===== config.mk =====
export PLATFORM = ihp-sg13g2
export DESIGN_NAME = addsub_scheduler
export DESIGN_NICKNAME = d
export VERILOG_FILES = /design/src/rtl/addsub_pkg.sv /design/src/rtl/addsub_unit.sv /design/src/rtl/full_adder.sv /design/src/rtl/addsub_scheduler.sv
export SDC_FILE = /design/constraint.sdc
export NUM_CORES = 1
export LEC_CHECK = 0
export ABC_AREA = 1
export BUFFER_PORTS_ARGS = -buffer_cell sg13g2_buf_2
export CAP_MARGIN = 30
export CORE_ASPECT_RATIO = 0.75
export CORE_MARGIN = 20
export CORE_UTILIZATION = 50
export CTS_BUF_LIST = sg13g2_buf_4
export CTS_CLUSTER_DIAMETER = 200
export DETAILED_ROUTE_END_ITERATION = 8
export PLACE_DENSITY_LB_ADDON = 0.12
export SLEW_MARGIN = 10
export SYNTH_ARGS = -nofsm -noshare
export SYNTH_HDL_FRONTEND = slang
export SYNTH_HIERARCHICAL = 1
export SYNTH_SLANG_ARGS = --single-unit

===== constraint.sdc =====
create_clock -name clk -period 3.1 [get_ports clk]
set_clock_uncertainty 0.15 [all_clocks]
set_input_delay 0.465 -clock clk [delete_from_list [all_inputs] [get_ports clk]]
set_output_delay 0.465 -clock clk [all_outputs]
set_load 0.1 [all_outputs]

===== src/rtl/addsub_pkg.sv =====
// Shared definitions for the add/subtract scheduler: FSM encodings and default sizes.
package addsub_pkg;

  typedef enum logic [1:0] {
    S_IDLE = 2'd0,
    S_EXEC = 2'd1,
    S_DONE = 2'd2
  } state_t;

  localparam int DEF_W     = 5;
  localparam int DEF_N_REQ = 4;

endpackage


===== src/rtl/addsub_unit.sv =====
// W-bit ripple add/subtract unit: s = a + (b ^ {W{sub}}) + cin, with carry and signed overflow.
module addsub_unit #(
  parameter int W = 5
) (
  input  logic [W-1:0] a,
  input  logic [W-1:0] b,
  input  logic         sub,
  input  logic         cin,
  output logic [W-1:0] s,
  output logic         cout,
  output logic         ov
);

  logic [W-1:0] b_eff;
  logic [W:0]   c;

  assign b_eff = b ^ {W{sub}};
  assign c[0]  = cin;

  generate
    for (genvar gi = 0; gi < W; gi++) begin : g_bit
      full_adder u_fa (
        .a  (a[gi]),
        .b  (b_eff[gi]),
        .ci (c[gi]),
        .s  (s[gi]),
        .co (c[gi+1])
      );
    end
  endgenerate

  assign cout = c[W];
  // Overflow when both effective operands share a sign that the sum does not.
  assign ov   = (a[W-1] == b_eff[W-1]) && (s[W-1] != a[W-1]);

endmodule


===== src/rtl/full_adder.sv =====
// Single-bit full adder cell used to build the ripple datapath.
module full_adder (
  input  logic a,
  input  logic b,
  input  logic ci,
  output logic s,
  output logic co
);

  assign s  = a ^ b ^ ci;
  assign co = (a & b) | (ci & (a ^ b));

endmodule


===== src/rtl/addsub_scheduler.sv =====
// Round-robin arbiter time-sharing one ripple add/subtract unit among N_REQ requesters.
module addsub_scheduler
  import addsub_pkg::*;
#(
  parameter int W     = DEF_W,
  parameter int N_REQ = DEF_N_REQ
) (
  input  logic               clk,
  input  logic               rst_n,
  input  logic [N_REQ-1:0]   req,
  input  logic [N_REQ*W-1:0] op_a,
  input  logic [N_REQ*W-1:0] op_b,
  input  logic [N_REQ-1:0]   op_sub,
  output logic [N_REQ-1:0]   gnt,
  output logic               busy,
  output logic               done,
  output logic [W-1:0]       result,
  output logic               cout,
  output logic               ov_flag
);

  localparam int PW = (N_REQ > 1) ? $clog2(N_REQ) : 1;

  state_t           state_reg;
  logic [PW-1:0]    ptr_reg;
  logic [PW-1:0]    idx_reg;
  logic [N_REQ-1:0] gnt_reg;
  logic             busy_reg;
  logic             done_reg;
  logic [W-1:0]     a_reg;
  logic [W-1:0]     b_reg;
  logic             sub_reg;
  logic [W-1:0]     result_reg;
  logic             cout_reg;
  logic             ov_reg;

  logic [PW-1:0]    pick;
  logic [W-1:0]     sum_s;
  logic             sum_cout;
  logic             sum_ov;

  // First set request searching upward from ptr+1 with wrap; descending loop lets the
  // nearest candidate overwrite farther ones.
  function automatic logic [PW-1:0] rr_pick(input logic [N_REQ-1:0] r,
                                            input logic [PW-1:0]    p);
    logic [PW-1:0] sel;
    int            idx;
    sel = '0;
    for (int k = N_REQ; k >= 1; k--) begin
      idx = (int'(p) + k) % N_REQ;
      if (r[idx]) sel = PW'(idx);
    end
    return sel;
  endfunction

  always_comb begin
    pick = rr_pick(req, ptr_reg);
  end

  addsub_unit #(.W(W)) u_unit (
    .a    (a_reg),
    .b    (b_reg),
    .sub  (sub_reg),
    .cin  (sub_reg),
    .s    (sum_s),
    .cout (sum_cout),
    .ov   (sum_ov)
  );

  always_ff @(posedge clk or negedge rst_n) begin
    if (!rst_n) begin
      state_reg  <= S_IDLE;
      ptr_reg    <= PW'(N_REQ - 1);
      idx_reg    <= '0;
      gnt_reg    <= '0;
      busy_reg   <= 1'b0;
      done_reg   <= 1'b0;
      a_reg      <= '0;
      b_reg      <= '0;
      sub_reg    <= 1'b0;
      result_reg <= '0;
      cout_reg   <= 1'b0;
      ov_reg     <= 1'b0;
    end else begin
      case (state_reg)
        S_IDLE: begin
          if (|req) begin
            idx_reg   <= pick;
            a_reg     <= op_a[pick*W +: W];
            b_reg     <= op_b[pick*W +: W];
            sub_reg   <= op_sub[pick];
            gnt_reg   <= {{(N_REQ-1){1'b0}}, 1'b1} << pick;
            busy_reg  <= 1'b1;
            state_reg <= S_EXEC;
          end
        end
        S_EXEC: begin
          result_reg <= sum_s;
          cout_reg   <= sum_cout;
          ov_reg     <= sum_ov;
          ptr_reg    <= idx_reg;
          done_reg   <= 1'b1;
          state_reg  <= S_DONE;
        end
        S_DONE: begin
          done_reg  <= 1'b0;
          gnt_reg   <= '0;
          busy_reg  <= 1'b0;
          state_reg <= S_IDLE;
        end
        default: begin
          done_reg  <= 1'b0;
          gnt_reg   <= '0;
          busy_reg  <= 1'b0;
          state_reg <= S_IDLE;
        end
      endcase
    end
  end

  assign gnt     = gnt_reg;
  assign busy    = busy_reg;
  assign done    = done_reg;
  assign result  = result_reg;
  assign cout    = cout_reg;
  assign ov_flag = ov_reg;

endmodule


==> After elaboration in Yosys (flattened, before gate mapping) <==
Index checks and enable logic that the tools add are counted.
{ "word_totals": {"inputBits": 50, "regBits": 30, "out_inout_bits": 13, "elab_cells": 94} }
{ "classes": {"n_mux": 25, "n_mul": 1, "n_bitwise": 31, "add_sub_neg": 4, "order_cmp": 5, "shift": 3, "reduce_logical": 9, "n_eq_ne": 4} }
{ "ops": {"columns": ["cell", "count"], "rows": [
  ["$shiftx A20 B6 Y5", 2],
  ["$lt A3 B4 Y1 const B", 4],
  ["$and A1 B1 Y1", 10],
  ["$bmux W1 S2", 5],
  ["$mux W1", 10],
  ["$mux W2", 5],
  ["$xor A1 B1 Y1", 10],
  ["$pmux W4 S2", 1],
  ["$reduce_or A2 Y1", 4],
  ["$mul A2 B3 Y5 const B", 1],
  ["$or A1 B1 Y1", 5],
  ["$xor A5 B5 Y5", 1],
  ["$add A2 B1 Y2 const B", 2],
  ["$add A2 B2 Y2 const B", 2],
  ["$and A1 B1 Y1 const A", 4],
  ["$mux W4", 1],
  ["$pmux W1 S2", 2],
  ["$pmux W2 S2", 1],
  ["$reduce_and A2 Y1", 2],
  ["$reduce_or A4 Y1", 1],
  ["$shl A1 B2 Y4 const A", 1],
  ["$lt A2 B3 Y1 const B", 1],
  ["$eq A2 B1 Y1 const B", 1],
  ["$logic_not A2 Y1", 1],
  ["5 further kinds", 5]
]} }

==> Logic depth before layout (Yosys ltp) <==
Gate-level depths: netlist (run 1).
{ "logic_depth": {"depth_word": 13, "depth_mapped": 19, "mapped_depth_nobuf": 18} }

==> Modules after synthesis <==
The synthesis (run 1) kept the hierarchy.
{ "by_module_without_submodules": {"columns": ["module", "seq_area_each_um2", "instances", "area_per_inst_um2", "cells_each"], "rows": [
  ["addsub_scheduler", 1469.7, 1, 3077.2, 205],
  ["full_adder", 0.0, 5, 88.9, 11],
  ["addsub_unit", 0.0, 1, 172.4, 12]
]} }

==> Least setup slack after synthesis (run 1) <==
Ideal clock, no wire load.
{ "synth_path": {"path_kind": "register to register", "start": "register sub_reg", "end": "register ov_reg (netlist: ov_flag)", "arrival_ps": 1628, "slack_ps": 1196, "stages_incl_launch_ff": 20, "t_required_ps": 2824, "path_cell_list": "dfrbpq_1 > buf_16 > xor2_1 > inv_2 > nand2_2 > inv_1 > o21ai_1 > inv_1 > o21ai_1 > inv_1 > o21ai_1 > inv_1 > o21ai_1 > inv_1 > nand3_1 > nand2_1 > nor2b_1 > nand2_1 > nand2_1 > mux2_1"} }
{ "synth_via": {"elab_chain_len": 13, "word_cells_on_any_way": 22, "classes_between": "2 x eq/ne; 19 x bitwise; 1 x reduce/logical"} }
{ "synth_lines": {"columns": ["item", "line_no", "text"], "rows": [
  ["from (decl)", "addsub_scheduler.sv:32", "logic sub_reg;"],
  ["from (signal assigned)", "addsub_scheduler.sv:91", "sub_reg <= op_sub[pick];"],
  ["$xor A5 B5 Y5 (*)", "addsub_unit.sv:17", "assign b_eff = b ^ {W{sub}};"],
  ["named net u_unit.b_eff[0]", "addsub_unit.sv:14", "logic [W-1:0] b_eff;"],
  ["$xor A1 B1 Y1", "full_adder.sv:11", "assign co = (a & b) | (ci & (a ^ b));"],
  ["$and A1 B1 Y1", "full_adder.sv:11", null],
  ["$or A1 B1 Y1 (*)", "full_adder.sv:11", null],
  ["named net u_unit.c[1]", "addsub_unit.sv:15", "logic [W:0] c;"],
  ["$and A1 B1 Y1 (*)", "full_adder.sv:11", null],
  ["$or A1 B1 Y1 (*)", "full_adder.sv:11", null],
  ["named net u_unit.c[2]", "addsub_unit.sv:15", null],
  ["[... 2 more ...]", null, null],
  ["named net u_unit.c[3]", "addsub_unit.sv:15", null],
  ["$and A1 B1 Y1 (*)", "full_adder.sv:11", null],
  ["$or A1 B1 Y1 (*)", "full_adder.sv:11", null],
  ["named net u_unit.c[4]", "addsub_unit.sv:15", null],
  ["$xor A1 B1 Y1 (*)", "full_adder.sv:10", "assign s = a ^ b ^ ci;"],
  ["named net sum_s[4]", "addsub_scheduler.sv:38", "logic [W-1:0] sum_s;"],
  ["$ne A1 B1 Y1 (*)", "addsub_unit.sv:34", "assign ov = (a[W-1] == b_eff[W-1]) && (s[W-1] != a[W-1]);"],
  ["$logic_and A1 B1 Y1 (*)", "addsub_unit.sv:34", null],
  ["named net sum_ov", "addsub_scheduler.sv:40", "logic sum_ov;"],
  ["to (signal assigned)", "addsub_scheduler.sv:100", "ov_reg <= sum_ov;"],
  ["to (decl)", "addsub_scheduler.sv:35", "logic ov_reg;"]
]} }
The timed path passes the listed nets; every way through them passes the cells marked *.
A chain may end at the register's enable or synchronous reset.

==> Final worst setup path (run 1) <==
{ "layout_path": {"start": "register sub_reg", "end": "register ov_reg (netlist: ov_flag)"} }
{ "layout_via": {"word_cells_on_any_way": 22, "classes_between": "2 x eq/ne; 19 x bitwise; 1 x reduce/logical"} }
{ "layout_lines": {"columns": ["item", "line_no"], "rows": [
  ["$xor A5 B5 Y5 (*)", "addsub_unit.sv:17"],
  ["named net u_unit.b_eff[1]", "addsub_unit.sv:14"],
  ["$xor A1 B1 Y1", "full_adder.sv:11"],
  ["$and A1 B1 Y1", "full_adder.sv:11"],
  ["$or A1 B1 Y1 (*)", "full_adder.sv:11"],
  ["named net u_unit.c[2]", "addsub_unit.sv:15"],
  ["$and A1 B1 Y1 (*)", "full_adder.sv:11"],
  ["$or A1 B1 Y1 (*)", "full_adder.sv:11"],
  ["named net u_unit.c[3]", "addsub_unit.sv:15"],
  ["$and A1 B1 Y1 (*)", "full_adder.sv:11"],
  ["$or A1 B1 Y1 (*)", "full_adder.sv:11"],
  ["named net u_unit.c[4]", "addsub_unit.sv:15"],
  ["$xor A1 B1 Y1 (*)", "full_adder.sv:10"],
  ["named net sum_s[4]", "addsub_scheduler.sv:38"],
  ["$ne A1 B1 Y1 (*)", "addsub_unit.sv:34"],
  ["$logic_and A1 B1 Y1 (*)", "addsub_unit.sv:34"],
  ["named net sum_ov", "addsub_scheduler.sv:40"]
]} }
Marks and branches as above.

==> reports/results.ini, run 1 <==
[status]
status = completed

[critical_path]
worstSetupPathType = reg -> reg
setup.worst_path.start = sub_reg
timing.critical_path.fanout_max = 8
worstPathArrival_ns = 1.98
cp-end-kind = register
required_ns = 3.05
r2r_start = sub_reg
start_kind = register

[timing]
rsz0062_at_grt = false
setup_viol = 0
post-route-period-util = 0.653
fin_crit_ns = 2.02
worst_pin_slew_ns = 0.236
fin_tns_setup_ns = 0
hold_viol = 0
slew_headroom = 0.906
setup_slack_ns = 1.08
final-max-slew-violation-count = 0
max_clock_freq_mhz = 494
drv_fanout = 0

[global_routing]
grt_antenna_before_repair = 0
grt_max_degree = 9
groute.usage.overall = 0.0704
grt_pass1_vias = 2044
grt-ovfl-total = 0
grt_pass1_wl_mm = 12.2

[route]
drt_iter0_markers = 124
routed_wl_mm = 7.42
wl_per_cell_um = 21.1
wl_metal4_um = 65
metal2_length_mm = 3.62
drt-vias-per-instance = 5.33
metal3_length_mm = 3.73
post-route-drc-count = 0
vias = 1875
drt_pass1_iterations = 4
antenna_left = 0

[cts]
clock-root-buffer = buf_4
clock_path_buffers = 2
cts-hold-fix-buffers = 0
cts_made_buffers = 9
clkLatencyLatePin_ns = 0.22
path_clk_slew_ns = 0.04
cts_setup_buffers = 0
clkSinkCount = 30
ctsResizeCount = 0
ctsHtreeMaxLevel = 3
cts_tree = done

[yosys]
synth-warning-count = 9
synthCells = 272
syn_area_per_cell_sq_um = 13.6
syn_area_sq_mm = 0.00369
synth_cell_type_count = 26
ys_seq_area_frac = 0.398
ys_ff_latch = 30
syn_nets = 322

[floorplan]
coreArea_sq_mm = 0.00673
io_pins = 63
start_util = 0.549
row_count = 18
die_y_um = 114
die_width_um = 139
die_area_sq_mm = 0.0159
nWellTaps = 0

[placed_design]
dp_hpwl_mm = 6.19
place_congestion = 0.570
portBuffers = 62
placed_cell_area_sq_mm = 0.00425
preCtsSetupSlack_ns = 1.04

[cells_and_area]
drive_gt1_frac = 0.273
areaGrowthSynthToFinish_pct = 18.8
finalInstanceArea_sq_mm = 0.00439
fin_nets = 402
fill_cells = 369
n_antenna_cell = 0

[min_path]
min_from = idx_reg[0]
hp-class = reg -> reg

[job]
drv_cap = 0

[kinds of logic (layout without fill, tap and decap cells)]
| group | count (synthesis) | in the layout | synth area share |
|---|---|---|---|
| xor+xnor | 13 | 13 | 0.0511 |
| compound gates | 32 | 32 | 0.0810 |
| flops | 30 | 30 | 0.398 |
| buf+inv | 39 | 119 | 0.0835 |
| simple gates | 151 | 151 | 0.352 |
| mux | 7 | 7 | 0.0344 |
[routing by layer]
metal,GRT usage,up-vias,part of all wire
Metal1,-,1050,-
Metal3,0.124,16,0.50
Metal5,0,-,0.0019
Metal4,0,2,0.0088
Metal2,0.164,807,0.49
[critical path, cell delays in order (launching register included)]
cell	delay (ns)
dfrbpq_1	0.19
buf_1	0.19
xor2_1	0.25
inv_2	0.07
nand2_2	0.04
inv_1	0.03
o21ai_1	0.10
inv_1	0.07
o21ai_1	0.12
inv_1	0.07
o21ai_1	0.12
inv_1	0.07
nand3_1	0.05
nand2_1	0.08
nor2b_1	0.09
nand2_1	0.04
nand2_1	0.06
mux2_1	0.11
[stage by stage]
stage	hold slack (ns)	util	cells
2_1_floorplan	0.0977	-	272
3_3_place_gp	0.108	0.631	341
3_5_place_dp	0.107	0.631	341
4_1_cts	0.116	0.652	352
5_1_grt	0.123	0.652	352
6_report	0.117	0.652	352
[cells in the final DEF, fill, tap and decap left out, types with 2 or more instances in the layout]
cell type  instances
inv_1             26
nand2b_1          11
nand2_1           52
xnor2_1            7
nand3_1           40
nor2_1             9
nor2_2             5
mux2_1             7
nor2b_1           19
buf_4              9
a21oi_1           17
nand2_2            7
dfrbpq_1          30
xor2_1             6
buf_1             15
inv_4              2
buf_2             62
nor2b_2            5
o21ai_1           13
inv_2              5
[synthesized netlist by cell type]
master    number  share of area
nand2_1       52           0.10
nand3_1       40          0.098
dfrbpq_1      30           0.40
inv_1         24          0.035
nor2b_1       19          0.047
a21oi_1       17          0.042
o21ai_1       13          0.032
nand2b_1      11          0.027
nor2_1         9          0.018
mux2_1         7          0.034
nand2_2        7          0.021
xnor2_1        7          0.028
xor2_1         6          0.024
inv_2          5         0.0098
nor2_2         5          0.015
nor2b_2        5          0.017
buf_2          4         0.0098
buf_1          2         0.0039
inv_4          2         0.0059
a21o_1         1         0.0034
a21oi_2        1         0.0039
and2_1         1         0.0025
buf_16         1          0.012
buf_8          1         0.0064
nor3_1         1         0.0025
nor4_1         1         0.0029
[final timing paths]
| check | endpoint | slack, ns | cells past startpoint |
|---|---|---|---|
| max | ov_flag | 1.08 | 17 |
| min | ptr_reg[0] | 0.12 | 1 |
| max reg2reg | ov_flag | 1.08 | 17 |
| min reg2reg | ptr_reg[0] | 0.12 | 1 |
| max in group asynchronous | result[1] | 2.00 | 3 |
| min in group asynchronous | sub_reg | 0.28 | 1 |
[layout make-up]
| type | count | area (sq um) | share of cell area |
|---|---|---|---|
| multi-input combinational | 203 | 1920 | 0.437 |
| clock inverter | 2 | 10.9 | 0.00248 |
| sequential | 30 | 1470 | 0.335 |
| timing repair buffer | 77 | 671 | 0.153 |
| clock buffer | 9 | 131 | 0.0298 |
| inverter | 31 | 189 | 0.0430 |
Power of run 1 is left out: the tool's default activity adds up to more than one toggle a clock period on the data nets, which glitch-free logic cannot reach.
==> run 2: changes to the inputs <==
- clock period: 3.1 -> 1.8 ns (I/O delays scaled with it)
==> run 2 against run 1 <==
The flow now finishes with violations (negative setup slack). Hold slack improved by 0.0098 ns. Clock-buffer cell count did not move. Cell count rose by 11%. Die area did not move. Critical endpoint unchanged.
==> reports/results.ini, run 2 (same netlist as run 1, synthesis figures left out) <==
[status]
status = finished, violations left  ; was completed
violations = negative setup slack

[critical_path]
cp-end-kind = register  ; unchanged
critPathMaxStageDelay_ns = 0.19  ; was 0.25 ns
reg2reg_slack_ns = -0.22  ; was 1.08 ns
crit_family = compound AO/OA/AOI/OAI gates  ; was buffers and inverters
timing.critical_path.fanout_max = 3  ; was 8
r2r_start = b_reg[0]  ; was sub_reg
regToRegEndpoint = ov_flag  ; unchanged
required_ns = 1.76  ; was 3.05 ns
cp.depth = 18  ; was 17
start_kind = register  ; unchanged
cp_cell_sequence = xor2_1 -> inv_2 -> nand2_2 -> inv_2 -> o21ai_1 -> inv_1 -> o21ai_1 -> inv_1 -> o21ai_1 -> inv_1 -> o21ai_1 -> inv_1 -> nand3_1 -> nand2_2 -> nor2b_2 -> nand2_1 -> nand2_2 -> mux2_1  ; was buf_1 -> xor2_1 -> inv_2 -> nand2_2 -> inv_1 -> o21ai_1 -> inv_1 -> o21ai_1 -> inv_1 -> o21ai_1 -> inv_1 -> nand3_1 -> nand2_1 -> nor2b_1 -> nand2_1 -> nand2_1 -> mux2_1
worst-path-buf-inv = 6  ; unchanged
worstPathArrival_ns = 1.98  ; about the same
worst_path_max_delay_cell = dfrbpq_2  ; was xor2_1
r2r_cells = 18  ; was 17
worstSetupPathType = reg -> reg  ; unchanged

[global_routing]
grt_pass1_vias = 2396  ; was 2044
grt_max_degree = 9  ; unchanged
grt_antenna_before_repair = 0  ; unchanged
grt-ovfl-total = 0  ; unchanged
groute.usage.overall = 0.0880  ; was 0.0704
grt_pass1_wl_mm = 15.1  ; was 12.2 mm

[floorplan]
io_pins = 63  ; unchanged
start_util = 0.549  ; unchanged
die_area_sq_mm = 0.0159  ; unchanged
nWellTaps = 0  ; unchanged
die_width_um = 139  ; unchanged
row_count = 18  ; unchanged
coreArea_sq_mm = 0.00673  ; unchanged
die_y_um = 114  ; unchanged

[job]
drv_cap = 0  ; unchanged

[route]
drt-vias-per-instance = 5.48  ; was 5.33
drt_pass1_iterations = 4  ; unchanged
drt_iter0_markers = 147  ; was 124
wl_per_cell_um = 23.5  ; was 21.1 um
antenna_left = 0  ; unchanged
routed_wl_mm = 9.17  ; was 7.42 mm
vias = 2143  ; was 1875
post-route-drc-count = 0  ; unchanged

[placed_design]
dp_hpwl_mm = 6.41  ; was 6.19 mm
dp_cells = 348  ; was 341
portBuffers = 62  ; unchanged
place_congestion = 0.590  ; was 0.570

[cts]
clock_path_buffers = 2  ; unchanged
cts_tree = done  ; unchanged
clkLatencyLatePin_ns = 0.23  ; was 0.22 ns
ctsHtreeMaxLevel = 3  ; unchanged
cts_made_buffers = 9  ; unchanged
path_clk_slew_ns = 0.04  ; about the same
clkSinkCount = 30  ; unchanged
clock-root-buffer = buf_4  ; unchanged

[timing]
max_clock_freq_mhz = 496  ; was 494 MHz
setup_viol = 3  ; was 0
drv_fanout = 0  ; unchanged
slew_headroom = 0.898  ; was 0.906
final-max-slew-violation-count = 0  ; unchanged
fin_crit_ns = 2.02  ; about the same
hold_ws_ns = 0.127  ; was 0.117 ns
worst_pin_slew_ns = 0.256  ; was 0.236 ns
rsz0062_at_grt = true  ; was false
hold_viol = 0  ; unchanged
post-route-period-util = 1.12  ; was 0.653
setup_slack_ns = -0.217  ; was 1.08 ns

[min_path]
hold_depth = 1  ; unchanged
hp-class = reg -> reg  ; unchanged
min_from = idx_reg[1]  ; was idx_reg[0]
hold_path_end = ptr_reg[1]  ; was ptr_reg[0]

[cells_and_area]
n_antenna_cell = 0  ; unchanged
final_cell_mix = 67 x buf_2, 48 x nand2_1, 44 x buf_1  ; was 62 x buf_2, 52 x nand2_1, 40 x nand3_1
areaGrowthSynthToFinish_pct = 29.2  ; was 18.8%
drive_gt1_frac = 0.297  ; was 0.273
fill_cells = 345  ; was 369
final_cell_count_no_fill = 391  ; was 352
multi_input_area_sq_mm = 0.00194  ; was 0.00192 sq mm
final_common_cell = buf_2  ; unchanged
fin_nets = 441  ; was 402
regArea_sq_mm = 0.00148  ; was 0.00147 sq mm
final_util = 0.709  ; was 0.652

[run 2: cell count changes in the layout (fill, tap and decap cells not counted)]
cell	previous run	this run
buf_8	0	3
buf_4	9	11
buf_2	62	67
dfrbpq_1	30	27
inv_1	26	25
dfrbpq_2	0	3
nor2b_1	19	17
nor2b_2	5	7
nand2_1	52	48
nand2_2	7	11
buf_1	15	44
inv_2	5	6
[run 2: final cells by class]
cell class | instances | share of cell area
inverters | 31 | 0.0399
repair buffers | 116 | 0.215
multi-input cells | 203 | 0.406
clock buffers | 9 | 0.0274
flip-flops and latches | 30 | 0.309
clock inverters | 2 | 0.00228
[run 2: how the worst max path moves through the flow]
stage	from	endpoint	slack (ns)
global placement	b_reg[0]	ov_flag	0.05
detailed placement	b_reg[0]	ov_flag	-0.06
CTS	b_reg[0]	ov_flag	0.002
floorplan	sub_reg	ov_flag	-0.02
global route	b_reg[0]	ov_flag	-0.32
finish	b_reg[0]	ov_flag	-0.22
[run 2: metrics by stage]
step                      TNS, ns  worst slack, ns  instance area (sq um)
after floorplan           -0.0205          -0.0205                   3700
after global placement          0           0.0495                   4350
after detailed placement  -0.0606          -0.0606                   4350
after CTS                       0          0.00249                   4830
after global routing       -0.852           -0.322                   4770
final                      -0.472           -0.217                   4770
[run 2: worst register-to-register path, stage by stage (launching register included)]
cell,delay [ns]
dfrbpq_2,0.19
xor2_1,0.15
inv_2,0.05
nand2_2,0.04
inv_2,0.02
o21ai_1,0.13
inv_1,0.07
o21ai_1,0.15
inv_1,0.10
o21ai_1,0.14
inv_1,0.07
o21ai_1,0.13
inv_1,0.07
nand3_1,0.06
nand2_2,0.07
nor2b_2,0.06
nand2_1,0.09
nand2_2,0.06
mux2_1,0.08
[run 2: metal layers]
metal	wire length, um	global-route usage	up-vias
Metal1	-	-	1129
Metal4	670	0.0165	2
Metal2	4530	0.214	920
Metal5	1	0	-
Metal3	3970	0.136	92
[run 2: repair_timing]
| item | in CTS | in global routing |
|---|---|---|
| pin swaps | 6 | 10 |
| hold buffers | 0 | 0 |
| resized for setup | 4 | 9 |
| setup endpoints to repair | 1 | 17 |
| setup buffers | 46 | 12 |
Power of run 2 is left out for the same reason.
==> run 3: changes to the inputs <==
- CORE_ASPECT_RATIO: 0.75 -> default
- CORE_UTILIZATION: 50 -> 49
- CTS_BUF_LIST: sg13g2_buf_4 -> default
- GPL_TIMING_DRIVEN: default -> 0
==> run 3 against run 2 <==
The flow now finishes without violations. Core utilization down 4.0 points. Via count shrank 4.3%. Final area is 0.76% higher. Wire length shrank 7.6%. Cell count down 2.3%. Global-route usage down 1.5 points. Worst setup slack improved by 0.24 ns. Sequential share of layout area shrank 0.27 points. Largest cell class unchanged.
==> reports/results.ini, run 3 (same netlist as run 1, synthesis figures left out) <==
[cts]
clock_path_buffers = 2  ; unchanged
path_clk_slew_ns = 0.04  ; about the same
cts_tree = done  ; unchanged
clock-root-buffer = buf_4  ; unchanged
ctsHtreeMaxLevel = 3  ; unchanged
clkLatencyLatePin_ns = 0.22  ; was 0.23 ns
cts_made_buffers = 9  ; unchanged
clkSinkCount = 30  ; unchanged
cts-hold-fix-buffers = 0  ; unchanged

[global_routing]
grt_pass1_vias = 2089  ; was 2396
grt_antenna_before_repair = 0  ; unchanged
groute.usage.overall = 0.0730  ; was 0.0880
grt-ovfl-total = 0  ; unchanged
grt_pass1_wl_mm = 12.7  ; was 15.1 mm
grt_max_degree = 9  ; unchanged

[critical_path]
required_ns = 1.76  ; about the same
r2r_start = sub_reg  ; was b_reg[0]
reg2reg_slack_ns = 0.03  ; was -0.22 ns
start_kind = register  ; unchanged
cp-end-kind = register  ; unchanged
worstSetupPathType = reg -> reg  ; unchanged
r2r_cells = 17  ; was 18
regToRegEndpoint = ov_flag  ; unchanged
worstPathArrival_ns = 1.73  ; was 1.98 ns
timing.critical_path.fanout_max = 5  ; was 3

[timing]
hold_ws_ns = 0.130  ; was 0.127 ns
final-max-slew-violation-count = 0  ; unchanged
hold_viol = 0  ; unchanged
max_clock_freq_mhz = 563  ; was 496 MHz
drv_fanout = 0  ; unchanged
setup_viol = 0  ; was 3
fin_crit_ns = 1.77  ; was 2.02 ns
slew_headroom = 0.895  ; was 0.898
post-route-period-util = 0.986  ; was 1.12
rsz0062_at_grt = true  ; unchanged
worst_pin_slew_ns = 0.264  ; was 0.256 ns

[floorplan]
coreArea_sq_mm = 0.00719  ; was 0.00673 sq mm
io_pins = 63  ; unchanged
die_y_um = 127  ; was 114 um
start_util = 0.514  ; was 0.549
nWellTaps = 0  ; unchanged
die_area_sq_mm = 0.0161  ; was 0.0159 sq mm
row_count = 22  ; was 18
die_width_um = 127  ; was 139 um

[placed_design]
placed_cell_area_sq_mm = 0.00436  ; was 0.00435 sq mm
place_congestion = 0.596  ; was 0.590
portBuffers = 62  ; unchanged
dp_hpwl_mm = 6.50  ; was 6.41 mm

[route]
drt_iter0_markers = 98  ; was 147
vias = 2051  ; was 2143
wl_per_cell_um = 22.2  ; was 23.5 um
drt-vias-per-instance = 5.37  ; was 5.48
antenna_left = 0  ; unchanged
drt_pass1_iterations = 4  ; unchanged
routed_wl_mm = 8.48  ; was 9.17 mm
post-route-drc-count = 0  ; unchanged

[cells_and_area]
fill_cells = 369  ; was 345
areaGrowthSynthToFinish_pct = 30.2  ; was 29.2%
final_common_cell = buf_2  ; unchanged
finalInstanceArea_sq_mm = 0.00481  ; was 0.00477 sq mm
drive_gt1_frac = 0.332  ; was 0.297
n_antenna_cell = 0  ; unchanged
final_cell_mix = 66 x buf_2, 45 x nand2_1, 40 x nand3_1  ; was 67 x buf_2, 48 x nand2_1, 44 x buf_1
fin_nets = 432  ; was 441

[min_path]
hold_depth = 1  ; unchanged
hold_path_end = ptr_reg[0]  ; was ptr_reg[1]
min_from = idx_reg[0]  ; was idx_reg[1]
hp-class = reg -> reg  ; unchanged

[job]
drv_cap = 0  ; unchanged

[status]
status = completed  ; was finished, violations left

## run 3: cell count changes in the layout (fill, tap and decap cells not counted), moves of 2 or more
cell     previous run  this run
buf_1              44        30
buf_4              11        14
buf_8               3         6
nand2_1            48        45
nand2_2            11        14
a21oi_1            17        15
a21oi_2             1         3
## run 3: how the worst max path moves through the flow
stage                            start  endpoint  slack, ns
final                          sub_reg   ov_flag       0.03
after floorplan                sub_reg   ov_flag      -0.02
after detailed placement    ptr_reg[0]  b_reg[4]      -0.22
after global placement         sub_reg   ov_flag      -0.16
after global routing           sub_reg   ov_flag      -0.11
after CTS                 state_reg[1]    gnt[0]      0.002
## run 3: final cells by class
cell class | count | area (sq um) | share of cell area
Clock buffer | 9 | 131 | 0.0272
Inverter | 31 | 189 | 0.0392
Timing Repair Buffer | 100 | 927 | 0.193
Buffer | 7 | 103 | 0.0215
Sequential cell | 30 | 1470 | 0.306
Multi-Input combinational cell | 203 | 1970 | 0.411
Clock inverter | 2 | 10.9 | 0.00226
## run 3: worst max-delay path, cell delays in order, from the launching register on
cell      delay [ns]
dfrbpq_2        0.19
buf_2           0.12
xor2_1          0.20
inv_2           0.05
nand2_2         0.04
inv_1           0.03
o21ai_1         0.11
inv_1           0.06
o21ai_1         0.11
inv_1           0.07
o21ai_1         0.11
inv_1           0.06
nand3_1         0.05
nand2_2         0.06
nor2b_1         0.08
nand2_1         0.04
nand2_1         0.05
mux2_1          0.11
## run 3: per-stage QoR
stage | util | instances | setup WS (ns) | TNS (ns)
finish | 0.669 | 382 | 0.0252 | 0
global route | 0.669 | 382 | -0.110 | -0.129
CTS | 0.642 | 374 | 0.00178 | 0
detailed placement | 0.607 | 348 | -0.222 | -2.63
global placement | 0.593 | 334 | -0.156 | -0.156
floorplan | - | 272 | -0.0205 | -0.0205
## run 3: layer usage
| layer | global-route usage | wire, um |
|---|---|---|
| Metal3 | 0.126 | 4030 |
| Metal4 | 0 | 337 |
| Metal2 | 0.172 | 4110 |
| Metal5 | 0 | 0 |
## run 3: timing repair
action                                  4_1_cts  5_1_grt
endpoints found under the setup margin       16       21
setup buffers                                16       10
gates resized for setup                      10       21
pin swaps                                     5       13
Power of run 3 is left out for the same reason.
